`src/rtl/glb_arb_pkg.sv`:
```
// Shared types and sizing for the GLB port arbiter.
// Command stage structs are sized from these constants.
package glb_arb_pkg;

  localparam int unsigned NUM_REQ   = 3;
  localparam int unsigned ID_W      = (NUM_REQ > 1) ? $clog2(NUM_REQ) : 1;
  localparam int unsigned DATA_SIZE = 32;
  localparam int unsigned ADDR_W    = 32;
  localparam int unsigned BE_W      = 4;

  typedef struct packed {
    logic [BE_W-1:0]   re;
    logic [ADDR_W-1:0] addr;
    logic [ID_W-1:0]   id;
  } rd_cmd_t;

  typedef struct packed {
    logic [BE_W-1:0]      we;
    logic [ADDR_W-1:0]    addr;
    logic [DATA_SIZE-1:0] data;
  } wr_cmd_t;

endpackage

```
`src/rtl/rr_arbiter.sv`:
```
// Round-robin arbiter: grants the lowest valid index at or above ptr, wrapping.
// The GLB never stalls, so a grant is always an acceptance and advances ptr.
module rr_arbiter #(
  parameter int unsigned N    = 3,
  parameter int unsigned ID_W = (N > 1) ? $clog2(N) : 1
) (
  input  logic            i_clk,
  input  logic            i_rst,
  input  logic [N-1:0]    i_valid,
  output logic [N-1:0]    o_ready,
  output logic [ID_W-1:0] o_grant_id,
  output logic            o_grant
);

  logic [ID_W-1:0] r_ptr;
  logic [ID_W-1:0] w_ptr_d;
  logic            w_any;
  logic [ID_W-1:0] w_gid;

  always_comb begin
    w_any = 1'b0;
    w_gid = '0;
    // First pass covers ptr..N-1, second pass wraps through 0..ptr-1.
    for (int unsigned i = 0; i < N; i++) begin
      if (!w_any && i_valid[i] && (ID_W'(i) >= r_ptr)) begin
        w_any = 1'b1;
        w_gid = ID_W'(i);
      end
    end
    for (int unsigned i = 0; i < N; i++) begin
      if (!w_any && i_valid[i]) begin
        w_any = 1'b1;
        w_gid = ID_W'(i);
      end
    end
  end

  always_comb begin
    w_ptr_d = r_ptr;
    if (w_any) begin
      w_ptr_d = (w_gid == ID_W'(N - 1)) ? '0 : w_gid + 1'b1;
    end
  end

  always_ff @(posedge i_clk or posedge i_rst) begin
    if (i_rst) begin
      r_ptr <= '0;
    end else begin
      r_ptr <= w_ptr_d;
    end
  end

  assign o_ready    = w_any ? (N'(1) << w_gid) : '0;
  assign o_grant_id = w_gid;
  assign o_grant    = w_any;

endmodule

```
`src/rtl/glb_port_arbiter.sv`:
```
// Shares the GLB read and write ports between requesters with independent
// round-robin arbiters, a one-cycle command stage and a read-id return pipeline.
module glb_port_arbiter
  import glb_arb_pkg::*;
#(
  // Command structs are sized by glb_arb_pkg; change sizes there, not here.
  parameter int unsigned P_NUM_REQ   = NUM_REQ,
  parameter int unsigned P_DATA_SIZE = DATA_SIZE,
  parameter int unsigned P_ADDR_W    = ADDR_W,
  parameter int unsigned P_ID_W      = ID_W
) (
  input  logic                             i_clk,
  input  logic                             i_rst,
  input  logic [P_NUM_REQ-1:0]             i_rd_valid,
  output logic [P_NUM_REQ-1:0]             o_rd_ready,
  input  logic [P_NUM_REQ*4-1:0]           i_rd_re,
  input  logic [P_NUM_REQ*P_ADDR_W-1:0]    i_rd_addr,
  output logic [P_NUM_REQ-1:0]             o_rsp_valid,
  output logic [P_DATA_SIZE-1:0]           o_rsp_data,
  input  logic [P_NUM_REQ-1:0]             i_wr_valid,
  output logic [P_NUM_REQ-1:0]             o_wr_ready,
  input  logic [P_NUM_REQ*4-1:0]           i_wr_we,
  input  logic [P_NUM_REQ*P_ADDR_W-1:0]    i_wr_addr,
  input  logic [P_NUM_REQ*P_DATA_SIZE-1:0] i_wr_data,
  output logic [3:0]                       o_glb_re,
  output logic [P_ADDR_W-1:0]              o_glb_r_addr,
  input  logic [P_DATA_SIZE-1:0]           i_glb_r_data,
  output logic [3:0]                       o_glb_we,
  output logic [P_ADDR_W-1:0]              o_glb_w_addr,
  output logic [P_DATA_SIZE-1:0]           o_glb_w_data
);

  logic [P_ID_W-1:0] w_rd_id;
  logic              w_rd_go;
  logic [P_ID_W-1:0] w_wr_id;
  logic              w_wr_go;

  rd_cmd_t           r_rd_cmd;
  logic              r_rd_v1;
  logic              r_rd_v2;
  logic [P_ID_W-1:0] r_rd_id2;
  wr_cmd_t           r_wr_cmd;

  rr_arbiter #(
    .N    (P_NUM_REQ),
    .ID_W (P_ID_W)
  ) u_rd_arb (
    .i_clk      (i_clk),
    .i_rst      (i_rst),
    .i_valid    (i_rd_valid),
    .o_ready    (o_rd_ready),
    .o_grant_id (w_rd_id),
    .o_grant    (w_rd_go)
  );

  rr_arbiter #(
    .N    (P_NUM_REQ),
    .ID_W (P_ID_W)
  ) u_wr_arb (
    .i_clk      (i_clk),
    .i_rst      (i_rst),
    .i_valid    (i_wr_valid),
    .o_ready    (o_wr_ready),
    .o_grant_id (w_wr_id),
    .o_grant    (w_wr_go)
  );

  // Idle cycles clear the byte enables but keep address/data to avoid toggling.
  always_ff @(posedge i_clk or posedge i_rst) begin
    if (i_rst) begin
      r_rd_cmd <= '0;
      r_rd_v1  <= 1'b0;
      r_rd_v2  <= 1'b0;
      r_rd_id2 <= '0;
    end else begin
      if (w_rd_go) begin
        r_rd_cmd.re   <= i_rd_re[int'(w_rd_id)*4 +: 4];
        r_rd_cmd.addr <= i_rd_addr[int'(w_rd_id)*P_ADDR_W +: P_ADDR_W];
        r_rd_cmd.id   <= w_rd_id;
      end else begin
        r_rd_cmd.re <= '0;
      end
      // Valid travels separately from re so zero-enable reads still respond.
      r_rd_v1  <= w_rd_go;
      r_rd_v2  <= r_rd_v1;
      r_rd_id2 <= r_rd_cmd.id;
    end
  end

  always_ff @(posedge i_clk or posedge i_rst) begin
    if (i_rst) begin
      r_wr_cmd <= '0;
    end else if (w_wr_go) begin
      r_wr_cmd.we   <= i_wr_we[int'(w_wr_id)*4 +: 4];
      r_wr_cmd.addr <= i_wr_addr[int'(w_wr_id)*P_ADDR_W +: P_ADDR_W];
      r_wr_cmd.data <= i_wr_data[int'(w_wr_id)*P_DATA_SIZE +: P_DATA_SIZE];
    end else begin
      r_wr_cmd.we <= '0;
    end
  end

  assign o_glb_re     = r_rd_cmd.re;
  assign o_glb_r_addr = r_rd_cmd.addr;
  assign o_glb_we     = r_wr_cmd.we;
  assign o_glb_w_addr = r_wr_cmd.addr;
  assign o_glb_w_data = r_wr_cmd.data;

  assign o_rsp_valid = r_rd_v2 ? (P_NUM_REQ'(1) << r_rd_id2) : '0;
  assign o_rsp_data  = i_glb_r_data;

endmodule
```
`config.mk`:
```
export PLATFORM = ihp-sg13g2
export DESIGN_NAME = glb_port_arbiter
export DESIGN_NICKNAME = d
export VERILOG_FILES = /design/src/rtl/glb_arb_pkg.sv /design/src/rtl/rr_arbiter.sv /design/src/rtl/glb_port_arbiter.sv
export SDC_FILE = /design/constraint.sdc
export NUM_CORES = 1
export LEC_CHECK = 0
export BUFFER_PORTS_ARGS = -buffer_cell sg13g2_buf_2
export CAP_MARGIN = 25
export CORE_MARGIN = 25
export CORE_UTILIZATION = 25
export CTS_CLUSTER_DIAMETER = 60
export CTS_CLUSTER_SIZE = 4
export DETAILED_ROUTE_END_ITERATION = 10
export HOLD_SLACK_MARGIN = 0.08
export PLACE_DENSITY = 0.5
export SLEW_MARGIN = 20
export SYNTH_ARGS = -nofsm -noshare
export SYNTH_HDL_FRONTEND = slang
export SYNTH_SLANG_ARGS = --single-unit
```
`constraint.sdc`:
```
create_clock -name i_clk -period 3.3 [get_ports i_clk]
set_input_delay 0.66 -clock i_clk [delete_from_list [all_inputs] [get_ports i_clk]]
set_output_delay 0.66 -clock i_clk [all_outputs]
set_load 0.05 [all_outputs]
```
Yosys cells after proc, flatten, opt, wreduce, memory -nomap -nowiden:

Cells that the tools add are included.

* equal/unequal tests: 2
* muxes and demuxes: 29
* $add $sub $neg: 2
* reductions and logical operators: 26
* $lt $le $gt $ge: 6
* shift operators: 8

Operator list (count)
* 96-bit by 8-bit indexed part select with 32-bit output: 3
* 12-bit by 5-bit indexed part select with 4-bit output: 2
* 2-bit 2-to-1 mux: 10
* 1-bit logical AND: 16
* 1-bit 2-to-1 mux: 14
* 1-bit logical NOT: 10
* 3-bit 2-to-1 mux: 3
* 1-bit by 2-bit left shift with 3-bit output (first input constant): 3
* 1-bit by 2-bit greater-or-equal comparator with 1-bit output (first input constant): 4
* 4-bit 2-to-1 mux: 2
* 2-bit by 1-bit adder with 2-bit output (second input constant): 2
* 2-bit == test (second input constant): 2
* 2-bit greater-or-equal comparator (first input constant): 2

* register bits: 114
* bits of input ports: 352
* word-level logic and storage cells: 84
* output and inout bits: 145

Longest topological paths before layout:

Gate-level depths: netlist of run 1.

* depth after elaboration: 22
* gate-level depth with buffers: 8
* gate-level depth less buffers: 4

By module:

Synthesis of run 1 repeated with hierarchy kept, for this count alone.

* cell total of the unflattened synthesis: 761
* area total of the unflattened synthesis: 12392.3 um^2

By module, submodules not included
* glb_port_arbiter: sequential area each 5388.8 um^2, cells an instance 705, area an instance 11746.4 um^2, times used 1
* rr_arbiter: sequential area each 98.0 um^2, cells an instance 28, area an instance 322.9 um^2, times used 2

Worst setup path before layout of run 1:

No wires, ideal clock.

* kind: input -> output
* start point: input i_wr_valid[0]
* end point: output o_wr_ready[2]
* required time: 2.640 ns
* path buffers: 4
* arrival: 1.399 ns
* slack: 1.241 ns
* stages on the path: 7
* cells stage by stage: buf_8 inv_2 buf_4 o21ai_1 buf_4 buf_8 nand2_1

* word-level cells in the longest chain between the ends: 21
* elaborated cells between the ends (all ways): 26
* those cells by class: shift: 1; mux: 12; reduce/logical: 13

RTL lines
* from (decl): line glb_port_arbiter.sv:20 `input logic [P_NUM_REQ-1:0] i_wr_valid,`
* 1-bit logical AND: line rr_arbiter.sv:25 `if (!w_any && i_valid[i] && (ID_W'(i) >= r_ptr)) begin`
* 1-bit 2-to-1 mux: line rr_arbiter.sv:25
* 1-bit logical NOT: line rr_arbiter.sv:25
* 1-bit logical AND (2 in a row): line rr_arbiter.sv:25
* 1-bit 2-to-1 mux: line rr_arbiter.sv:25
* 1-bit logical NOT: line rr_arbiter.sv:25
* 1-bit logical AND (2 in a row): line rr_arbiter.sv:25
* 1-bit 2-to-1 mux: line rr_arbiter.sv:25
* [3 not listed]
* 1-bit logical NOT: line rr_arbiter.sv:31 `if (!w_any && i_valid[i]) begin`
* 1-bit logical AND: line rr_arbiter.sv:31
* 1-bit 2-to-1 mux: line rr_arbiter.sv:31
* 1-bit logical NOT: line rr_arbiter.sv:31
* 1-bit logical AND: line rr_arbiter.sv:31
* 2-bit 2-to-1 mux: line rr_arbiter.sv:31
* 1-bit by 2-bit left shift with 3-bit output: line rr_arbiter.sv:53 `assign o_ready = w_any ? (N'(1) << w_gid) : '0;`
* 3-bit 2-to-1 mux *: line rr_arbiter.sv:53
* to (decl): line glb_port_arbiter.sv:21 `output logic [P_NUM_REQ-1:0] o_wr_ready,`

Every way passes the cells marked *; elsewhere a longest branch is shown, timed or not.

Worst setup path after layout of run 1:

* start point: input i_wr_valid[2]
* end point: output o_wr_ready[0]

* word-level cells in the longest chain between the ends: 14
* elaborated cells between the ends (all ways): 18
* those cells by class: shift: 1; mux: 9; reduce/logical: 8

RTL lines (line)
* 1-bit logical AND (2 in a row): rr_arbiter.sv:25
* 1-bit 2-to-1 mux: rr_arbiter.sv:25
* 1-bit logical NOT: rr_arbiter.sv:31
* 1-bit logical AND: rr_arbiter.sv:31
* 1-bit 2-to-1 mux: rr_arbiter.sv:31
* 1-bit logical NOT: rr_arbiter.sv:31
* 1-bit logical AND: rr_arbiter.sv:31
* 1-bit 2-to-1 mux: rr_arbiter.sv:31
* 1-bit logical NOT: rr_arbiter.sv:31
* 1-bit logical AND: rr_arbiter.sv:31
* 2-bit 2-to-1 mux: rr_arbiter.sv:31
* 1-bit by 2-bit left shift with 3-bit output: rr_arbiter.sv:53
* 3-bit 2-to-1 mux *: rr_arbiter.sv:53

Marks and branches as above.

==> impl_metrics.yaml, run 1 <==
critical_path:
  cp.arrival_ns: 1.60
  criticalPathCategory: "in2out"
  critPathCaptureType: "primary output"
  required_ns: 2.64
  startpoint: "i_wr_valid[2]"
  startpoint_type: "input pin"
  reg2reg_from: "u_wr_arb.r_ptr[1]"
  path_max_fanout: 8
die:
  tap_cells: 0
  io_pins: 497
  die_h_um: 289
  start_util_pct: 25.6
  rows: 62
  coreArea_um2: 55900
  dieArea_um2: 83700
  die_x_um: 289
drt:
  wl_mm: 51.4
  dr_total_vias: 9111
  dr.pass1.iters: 5
  dr.first_iter.drc_count: 436
  route.antenna.remaining_nets: 0
  drc: 0
  wl_per_cell_um: 34.5
  vias_per_cell: 6.12
yosys:
  ys_seq_elements: 113
  syn-instance-count: 1024
  synth_commonest_cells: "nor3_1 (117), dfrbpq_1 (113), buf_1 (107)"
  syn_nets: 1376
  syn-cell-area_um2: 14300
  ys_seq_area_share_pct: 38.7
  synth_top_area_cell: "dfrbpq_1"
  synthMostInstantiatedCell: "nor3_1"
  yosysTopAreaCellShare_pct: 38.7
  ys.flop_type: "dfrbpq_1"
  synthTopCellsByArea: "dfrbpq_1 (39%), nor3_1 (7.4%), a21oi_1 (6.7%), buf_1 (5.4%), nand4_1 (4.7%)"
  ys_types: 33
  synth_warnings: 1
  avgSynthCellArea_um2: 14.0
placed_design:
  gp_congestion: 0.611
  io_buffers: 432
  place_inst: 1425
  place_hpwl_mm: 43.9
timing:
  min_period_ns: 2.26
  drv_fanout: 1
  rsz0062_at_grt: "no"
  fin_crit_sh_pct: 68.6
  tightest_slew_ns: 0.538
  finClkSkew_ns: 0.00257
  setup_violations: 0
  hold_violations: 0
  slew_viol_final: 0
  fin_tns_setup_ns: 0
  timing.fmax_ghz: 0.442
  timing.slew.headroom_pct: 78.6
status:
  failed_checks: "fanout limit"
  status: "complete, but fails checks"
pwr:
  max-vdd-ir-drop_mv: 5.40
  total_leakage_power_nw: 2400
  powerDensity_nw_per_um2: 295
clock_network:
  clock-sinks: 113
  clock_latency_ns: 0.36
  cts_tree: "done"
  post_cts_resized: 0
  path_clk_slew_ns: 0.02
  cts_root_buf: "buf_8"
  cts_made_buffers: 49
  cts_setup_buffers: 0
  ctsHoldBuffers: 0
  h-tree-depth: 5
  clockBufferDepth: 3
grt:
  grt_antenna_before_repair: 0
  grt-ovfl-total: 0
  grt_max_degree: 17
  grt_pass1_wl_mm: 73.9
  grt_usage_pct: 7.75
  grt_pass1_vias: 9724
flow_run:
  max_cap_viol_count: 0
min_path:
  hold_path.class: "reg2reg"
  min_from: "r_rd_v1"
layout:
  n_fill_cell: 3809
  final_util_pct: 34.0
  seqCellArea_um2: 5540
  nNetsFinal: 1828
  layout-drive-gt1-share_pct: 33.4
  fin_cells: 1489
  multi_input_area_um2: 6410
  syn2layout_area_growth_pct: 32.8
  num_antenna_cells: 0
==> placed cells by master (no fill, tap or decap), types with 37 or more instances in the layout <==
cell type  instances
nor4_1            37
buf_1            134
a21oi_1          105
nor3_1           117
a221oi_1          43
nand4_1           62
nor2_1            46
dfrbpq_1         113
inv_1            117
nor2b_1           45
o21ai_1           37
a21o_1            40
buf_2            435
==> state kept, by name, indices dropped and copies added (netlist names) <==
name and flops:
o_glb_r_addr 32, o_glb_re 4, o_glb_w_addr 32, o_glb_w_data 32, o_glb_we 4, r_rd_cmd 2
r_rd_id2 2, r_rd_v1 1, r_rd_v2 1, u_rd_arb.r_ptr 1, u_wr_arb.r_ptr 2
==> final timing paths <==
check | end | slack [ns] | cells past startpoint
max | o_wr_ready[0] | 1.04 | 5
min | r_rd_v2 | 0.19 | 0
max reg2reg | o_glb_w_data[25] | 1.51 | 9
min reg2reg | r_rd_v2 | 0.19 | 0
max in group asynchronous | o_glb_w_data[9] | 1.87 | 5
min in group asynchronous | o_glb_w_addr[8] | 0.75 | 3
==> cells by family after synthesis <==
group,after synthesis,synth area share (%)
buffers and inverters,271,16.6
flip-flops,113,38.7
AO/OA/AOI/OAI,260,19.6
AND/OR/NAND/NOR,380,25.1
==> power breakdown <==
| part | switching [mW] | internal, mW |
|---|---|---|
| Clock | 0.595 | 1.45 |
| Combinational | 0.883 | 0.454 |
| Sequential | 0.102 | 2.13 |
==> layer usage <==
metal	vias up	routed length, um	track usage [%]
Metal5	-	0	0
Metal4	0	918	0
Metal3	165	26100	14.3
Metal2	4376	24400	16.9
Metal1	4570	-	-
==> final cells by class <==
class	count	share of cell area [%]
Clock buffer	49	7.91
Clock inverter	15	0.430
Inverter	103	2.96
Multi-Input combinational cell	640	33.7
Sequential cell	113	29.1
Timing Repair Buffer	569	25.9
==> critical path, cell delays in order <==
cell and delay, ns:
buf_2 0.08, buf_1 0.15, or2_1 0.13, a221oi_1 0.33, buf_2 0.25
==> per-stage QoR <==
stage	total power, mW	setup WS, ns	area, um2	hold slack [ns]
after detailed placement	3.59	1.04	17400	0.187
final	5.62	1.04	19000	0.190
after floorplan	3.20	0.493	14300	0.184
after global routing	5.84	0.961	19000	0.193
after CTS	5.65	1.05	19000	0.192
after global placement	3.59	1.03	17400	0.187
No activity file was read; power rests on OpenSTA's default activity.
==> run 2, diff against run 1 <==
==> constraint.sdc (replaced) <==
create_clock -name i_clk -period 2.3 [get_ports i_clk]
set_input_delay 0.46 -clock i_clk [delete_from_list [all_inputs] [get_ports i_clk]]
set_output_delay 0.46 -clock i_clk [all_outputs]
set_load 0.05 [all_outputs]
==> run 2 against run 1 <==
  * The flow still finishes with violations (fanout limit)
  * Sequential share of layout area shrank 0.17 points
  * Via count is essentially flat
  * Worst hold slack gained 0.0027 ns
  * Clock-buffer cell count is the same
  * Cell count grew 0.74%
  * Critical path depth grew 1
  * Core utilization grew 0.20 points
  * First-iteration DRC count grew 16%
  * Largest cell class unchanged
  * Highest routed layer unchanged
==> impl_metrics.yaml, run 2 (synthesis results as in run 1) <==
timing:
  fin_crit_sh_pct: 79.4
  min_period_ns: 1.83
  timing.slew.headroom_pct: 78.8
  setup_ws_ns: 0.473
  finClkSkew_ns: 0.00597
  fin_tns_setup_ns: 0
  hold_ws_ns: 0.193
  rsz0062_at_grt: "no"
  drv_fanout: 1
  setup_violations: 0
  hold_violations: 0
  tightest_slew_ns: 0.532
  timing.fmax_ghz: 0.547
  slew_viol_final: 0
drt:
  dr.first_iter.drc_count: 506
  drc: 0
  wl_metal4_um: 896
  route.antenna.remaining_nets: 0
  maxUsedRoutingLayer: "Metal4"
  vias_per_cell: 6.08
  dr_total_vias: 9119
  metal3_length_mm: 27.1
  wl_mm: 53.3
  dr.pass1.iters: 5
  metal2Wirelength_mm: 25.4
  wl_per_cell_um: 35.5
placed_design:
  io_buffers: 432
  gp_congestion: 0.612
  place_hpwl_mm: 44.9
  dp_slack_ns: 0.425
critical_path:
  critPathCaptureType: "primary output"
  required_ns: 1.84
  criticalPathCategory: "reg2out"
  reg2reg_from: "r_rd_cmd[0]"
  crit_chain: "buf_1, nand2b_1, o21ai_1, or2_1, and2_1, buf_2"
  startpoint_type: "flop"
  path_max_fanout: 8
  cp.arrival_ns: 1.37
  critPathSlowestCell: "dfrbpq_1"
  slowest_delay_ns: 0.18
  startpoint: "r_rd_cmd[0]"
layout:
  nNetsFinal: 1839
  multi_input_area_um2: 6410
  seqCellArea_um2: 5540
  final_util_pct: 34.2
  num_antenna_cells: 0
  mostFrequentLayoutCells: "buf_2 (447), buf_1 (132), nor3_1 (117)"
  final_common_cell: "buf_2"
  syn2layout_area_growth_pct: 33.6
  layout-drive-gt1-share_pct: 34.1
  n_fill_cell: 3818
die:
  tap_cells: 0
  rows: 62
  die_x_um: 289
  coreArea_um2: 55900
  io_pins: 497
  dieArea_um2: 83700
  die_h_um: 289
  start_util_pct: 25.6
clock_network:
  post_cts_resized: 0
  clock_latency_ns: 0.37
  clock-sinks: 113
  cts_root_buf: "buf_8"
  clockBufferDepth: 3
  cts_tree: "done"
  ctsHoldBuffers: 0
  path_clk_slew_ns: 0.03
  cts_setup_buffers: 0
  h-tree-depth: 5
  cts_made_buffers: 49
grt:
  grt_antenna_before_repair: 0
  grt_max_degree: 17
  grt-ovfl-total: 0
  grt_pass1_wl_mm: 76.6
  grt_pass1_vias: 9784
  grt_usage_pct: 8.07
flow_run:
  max_cap_viol_count: 0
status:
  status: "complete, but fails checks"
  failed_checks: "fanout limit"
pwr:
  max-vdd-ir-drop_mv: 6.82
  power_mw: 8.11
  total_leakage_power_nw: 2400
  powerDensity_nw_per_um2: 424
min_path:
  hold_path.class: "reg2reg"
  min_from: "r_rd_v1"
## run 2: cell count changes in the layout (fill, tap and decap cells not counted)
| cell | before | now |
|---|---|---|
| buf_1 | 134 | 132 |
| buf_2 | 435 | 447 |
| buf_4 | 0 | 1 |
| inv_1 | 117 | 116 |
| inv_2 | 1 | 2 |
## run 2: worst paths after layout
kind | cells past startpoint | to | slack (ns)
setup / recovery | 6 | o_rd_ready[2] | 0.47
max in group asynchronous | 5 | o_glb_r_addr[22] | 1.33
min in group asynchronous | 2 | u_wr_arb.r_ptr[0] | 0.38
hold reg to reg | 0 | r_rd_v2 | 0.19
hold / removal | 0 | r_rd_v2 | 0.19
setup reg to reg | 8 | o_glb_r_addr[15] | 0.70
## run 2: metal layers
| metal | up-vias | GRT usage [%] |
|---|---|---|
| Metal1 | 4592 | - |
| Metal2 | 4373 | 17.9 |
| Metal3 | 154 | 14.6 |
| Metal4 | 0 | 0.0252 |
| Metal5 | - | 0 |
## run 2: worst max-delay path: cells and delay by family, from the launching register on
kind	cells	cell delay [ns]
AND/OR/NAND/NOR	3	0.42
flip-flops	1	0.18
AO/OA/AOI/OAI	1	0.13
buffers and inverters	2	0.28
## run 2: power by group
group	total (mW)	internal, mW	switching, mW
Clock	2.97	2.08	0.887
Sequential	3.20	3.06	0.138
Combinational	1.95	0.660	1.29
## run 2: area by class of cell
class | count | area share [%]
clock buffers | 49 | 7.87
repair buffers | 580 | 26.3
flip-flops and latches | 113 | 29.0
inverters | 103 | 2.95
clock inverters | 15 | 0.427
multi-input cells | 640 | 33.5
## run 2: stage by stage
stage                     cells  instance area [um2]
after floorplan            1024                14300
after global placement     1436                17500
after detailed placement   1436                17500
after CTS                  1500                19100
after global routing       1500                19100
final                      1500                19100
==> run 3, diff against run 2 <==
--- a/config.mk
+++ b/config.mk
@@ -5,6 +5,7 @@
 export SDC_FILE = /design/constraint.sdc
 export NUM_CORES = 1
 export LEC_CHECK = 0
+export ABC_AREA = 1
 export BUFFER_PORTS_ARGS = -buffer_cell sg13g2_buf_2
 export CAP_MARGIN = 25
 export CORE_MARGIN = 25
==> constraint.sdc (replaced) <==
create_clock -name i_clk -period 1.6 [get_ports i_clk]
set_input_delay 0.32 -clock i_clk [delete_from_list [all_inputs] [get_ports i_clk]]
set_output_delay 0.32 -clock i_clk [all_outputs]
set_load 0.05 [all_outputs]
==> run 3 against run 2 <==
  * The run still ends with fanout limit unresolved
  * Cell count is 17% higher
  * Sequential share of layout area decreased by 2.2 points
  * Global-route usage decreased by 0.32 points
  * Die area is 7.9% higher
  * Clock power increased by 42%
  * Critical endpoint is now o_rd_ready[0]
  * Largest cell class unchanged
  * Highest routed layer is now Metal5
==> impl_metrics.yaml, run 3 <==
critical_path:
  crit_path_frequent_cell: "nor2_2"
  crit_family: "simple AND/OR/NAND/NOR gates"
  startpoint_type: "flop"
  path_buf_inv: 3
  reg2reg_from: "u_wr_arb.r_ptr[1]"
  required_ns: 1.28
  path_max_fanout: 4
  reg2regPathDepth: 12
  slowest_delay_ns: 0.21
  criticalPathCategory: "reg2out"
  critPathCaptureType: "primary output"
  cp_num_cells: 8
  critPathSlowestCell: "dfrbpq_2"
  reg2reg_to: "o_glb_w_addr[21]"
  cp.arrival_ns: 1.14
  crit_chain: "inv_2, nand2_1, inv_1, nor3_2, nor2_2, nand2_2, nor2_2, buf_8"
  r2r_slack_ns: 0.24
layout:
  multi_input_area_um2: 6800
  final_common_cell: "buf_2"
  num_antenna_cells: 0
  n_fill_cell: 4254
  syn2layout_area_growth_pct: 31.9
  final_util_pct: 33.7
  layout-drive-gt1-share_pct: 37.4
  final_area_um2: 20700
  mostFrequentLayoutCells: "buf_2 (463), nand2_1 (297), nand3_1 (290)"
  nNetsFinal: 2088
  seqCellArea_um2: 5540
timing:
  setup_ws_ns: 0.143
  timing.fmax_ghz: 0.686
  rsz0062_at_grt: "no"
  fin_tns_setup_ns: 0
  min_period_ns: 1.46
  drv_fanout: 1
  setup_violations: 0
  timing.slew.headroom_pct: 87.5
  fin_crit_sh_pct: 91.1
  slew_viol_final: 0
  hold_violations: 0
  finClkSkew_ns: 0.00645
  hold_ws_ns: 0.141
  tightest_slew_ns: 0.314
die:
  die_h_um: 301
  dieArea_um2: 90300
  start_util_pct: 25.5
  io_pins: 497
  rows: 65
  die_x_um: 301
  coreArea_um2: 61400
  tap_cells: 0
drt:
  dr.first_iter.drc_count: 506
  wl_metal4_um: 764
  drc: 0
  route.antenna.remaining_nets: 0
  wl_mm: 54.8
  metal2Wirelength_mm: 26.3
  wl_per_cell_um: 31.3
  dr.pass1.iters: 4
  metal3_length_mm: 27.7
  dr_total_vias: 9404
  vias_per_cell: 5.38
yosys:
  ys.flop_type: "dfrbpq_1"
  ys_seq_area_share_pct: 35.3
  syn-instance-count: 1235
  synth_warnings: 1
  yosysTopAreaCellShare_pct: 35.3
  syn_nets: 1587
  synthMostInstantiatedCell: "nand2_1"
  synth_commonest_cells: "nand2_1 (298), nand3_1 (290), inv_1 (206)"
  ys_types: 22
  synthTopCellsByArea: "dfrbpq_1 (35%), nand3_1 (17%), nand2_1 (14%), a21oi_2 (7.3%), inv_1 (7.1%)"
  synth_top_area_cell: "dfrbpq_1"
  avgSynthCellArea_um2: 12.7
  syn-cell-area_um2: 15700
  ys_seq_elements: 113
min_path:
  holdPathStages: 3
  min_from: "i_rd_re[0]"
  hold_end: "o_glb_re[0]"
  hold_path.class: "in2reg"
grt:
  grt_antenna_before_repair: 0
  grt_usage_pct: 7.75
  grt-ovfl-total: 0
  grt_pass1_wl_mm: 77.3
  grt_pass1_vias: 10200
  grt_max_degree: 17
placed_design:
  gp_congestion: 0.627
  io_buffers: 432
  place_hpwl_mm: 47.0
  dp_slack_ns: 0.109
  dpl_cell_area_um2: 19000
pwr:
  max-vdd-ir-drop_mv: 29.2
  powerDensity_nw_per_um2: 594
  total_leakage_power_nw: 2650
flow_run:
  max_cap_viol_count: 0
clock_network:
  cts_root_buf: "buf_8"
  clockBufferDepth: 3
  clock-sinks: 113
  clock_latency_ns: 0.37
  path_clk_slew_ns: 0.03
  cts_tree: "done"
  ctsHoldBuffers: 0
  cts_made_buffers: 49
  h-tree-depth: 5
status:
  failed_checks: "fanout limit"
  status: "complete, but fails checks"
[run 3: where the power goes]
group / switching [mW] / internal, mW / total, mW
sequential: 0.196 / 4.50 / 4.70
clock: 1.24 / 2.99 / 4.23
combinational: 2.26 / 1.12 / 3.38
[run 3: worst max-delay path by stage]
| stage | slack, ns | startpoint | end |
|---|---|---|---|
| floorplan | 0.08 | i_rst | o_glb_r_addr[0] |
| global placement | 0.09 | i_wr_valid[1] | o_glb_w_data[6] |
| detailed placement | 0.11 | i_wr_valid[1] | o_glb_w_data[6] |
| CTS | 0.001 | u_wr_arb.r_ptr[1] | o_wr_ready[2] |
| global route | 0.02 | r_rd_cmd[0] | o_rd_ready[0] |
| finish | 0.14 | r_rd_cmd[0] | o_rd_ready[0] |
[run 3: cells by family (layout without fill, tap and decap cells)]
kind of cell	Yosys count	after routing	synth area share [%]
AND/OR/NAND/NOR	631	631	33.6
flip-flops	113	113	35.3
buffers and inverters	372	886	21.4
AO/OA/AOI/OAI	119	119	9.64
[run 3: final cells by class]
cell class                      instances  area share [%]
Multi-Input combinational cell        750            32.9
Clock buffer                           49            7.26
Clock inverter                         15           0.394
Timing Repair Buffer                  611            27.1
Inverter                              211            5.63
Sequential cell                       113            26.8
[run 3: worst reg2reg max path, stage by stage (launching register included)]
cell and delay, ns:
dfrbpq_1 0.23, inv_2 0.06, nand2_1 0.04, inv_1 0.05, nor3_2 0.13, inv_1 0.06
nand2_2 0.06, buf_1 0.13, buf_1 0.14, buf_1 0.13, nand2_1 0.08, nand3_1 0.07
nand2_1 0.05
[run 3: stage by stage]
stage               instances  total power [mW]
global placement         1676              8.08
floorplan                1235              7.17
CTS                      1742              12.4
detailed placement       1676              8.09
global route             1749              12.9
finish                   1749              12.3
[run 3: timing repair]
action,in CTS,in global routing
setup endpoints to repair,4,5
endpoints found under the hold margin,0,0
pin swaps,2,3
gates cloned,0,0
setup buffers,2,7
resized for setup,5,8
[run 3: metal layers]
metal	track usage, %	share of wire, %	up-vias
Metal1	-	-	4924
Metal2	17.0	48	4351
Metal3	14.1	51	126
Metal4	0.0953	1.4	3
Metal5	0	0.037	-
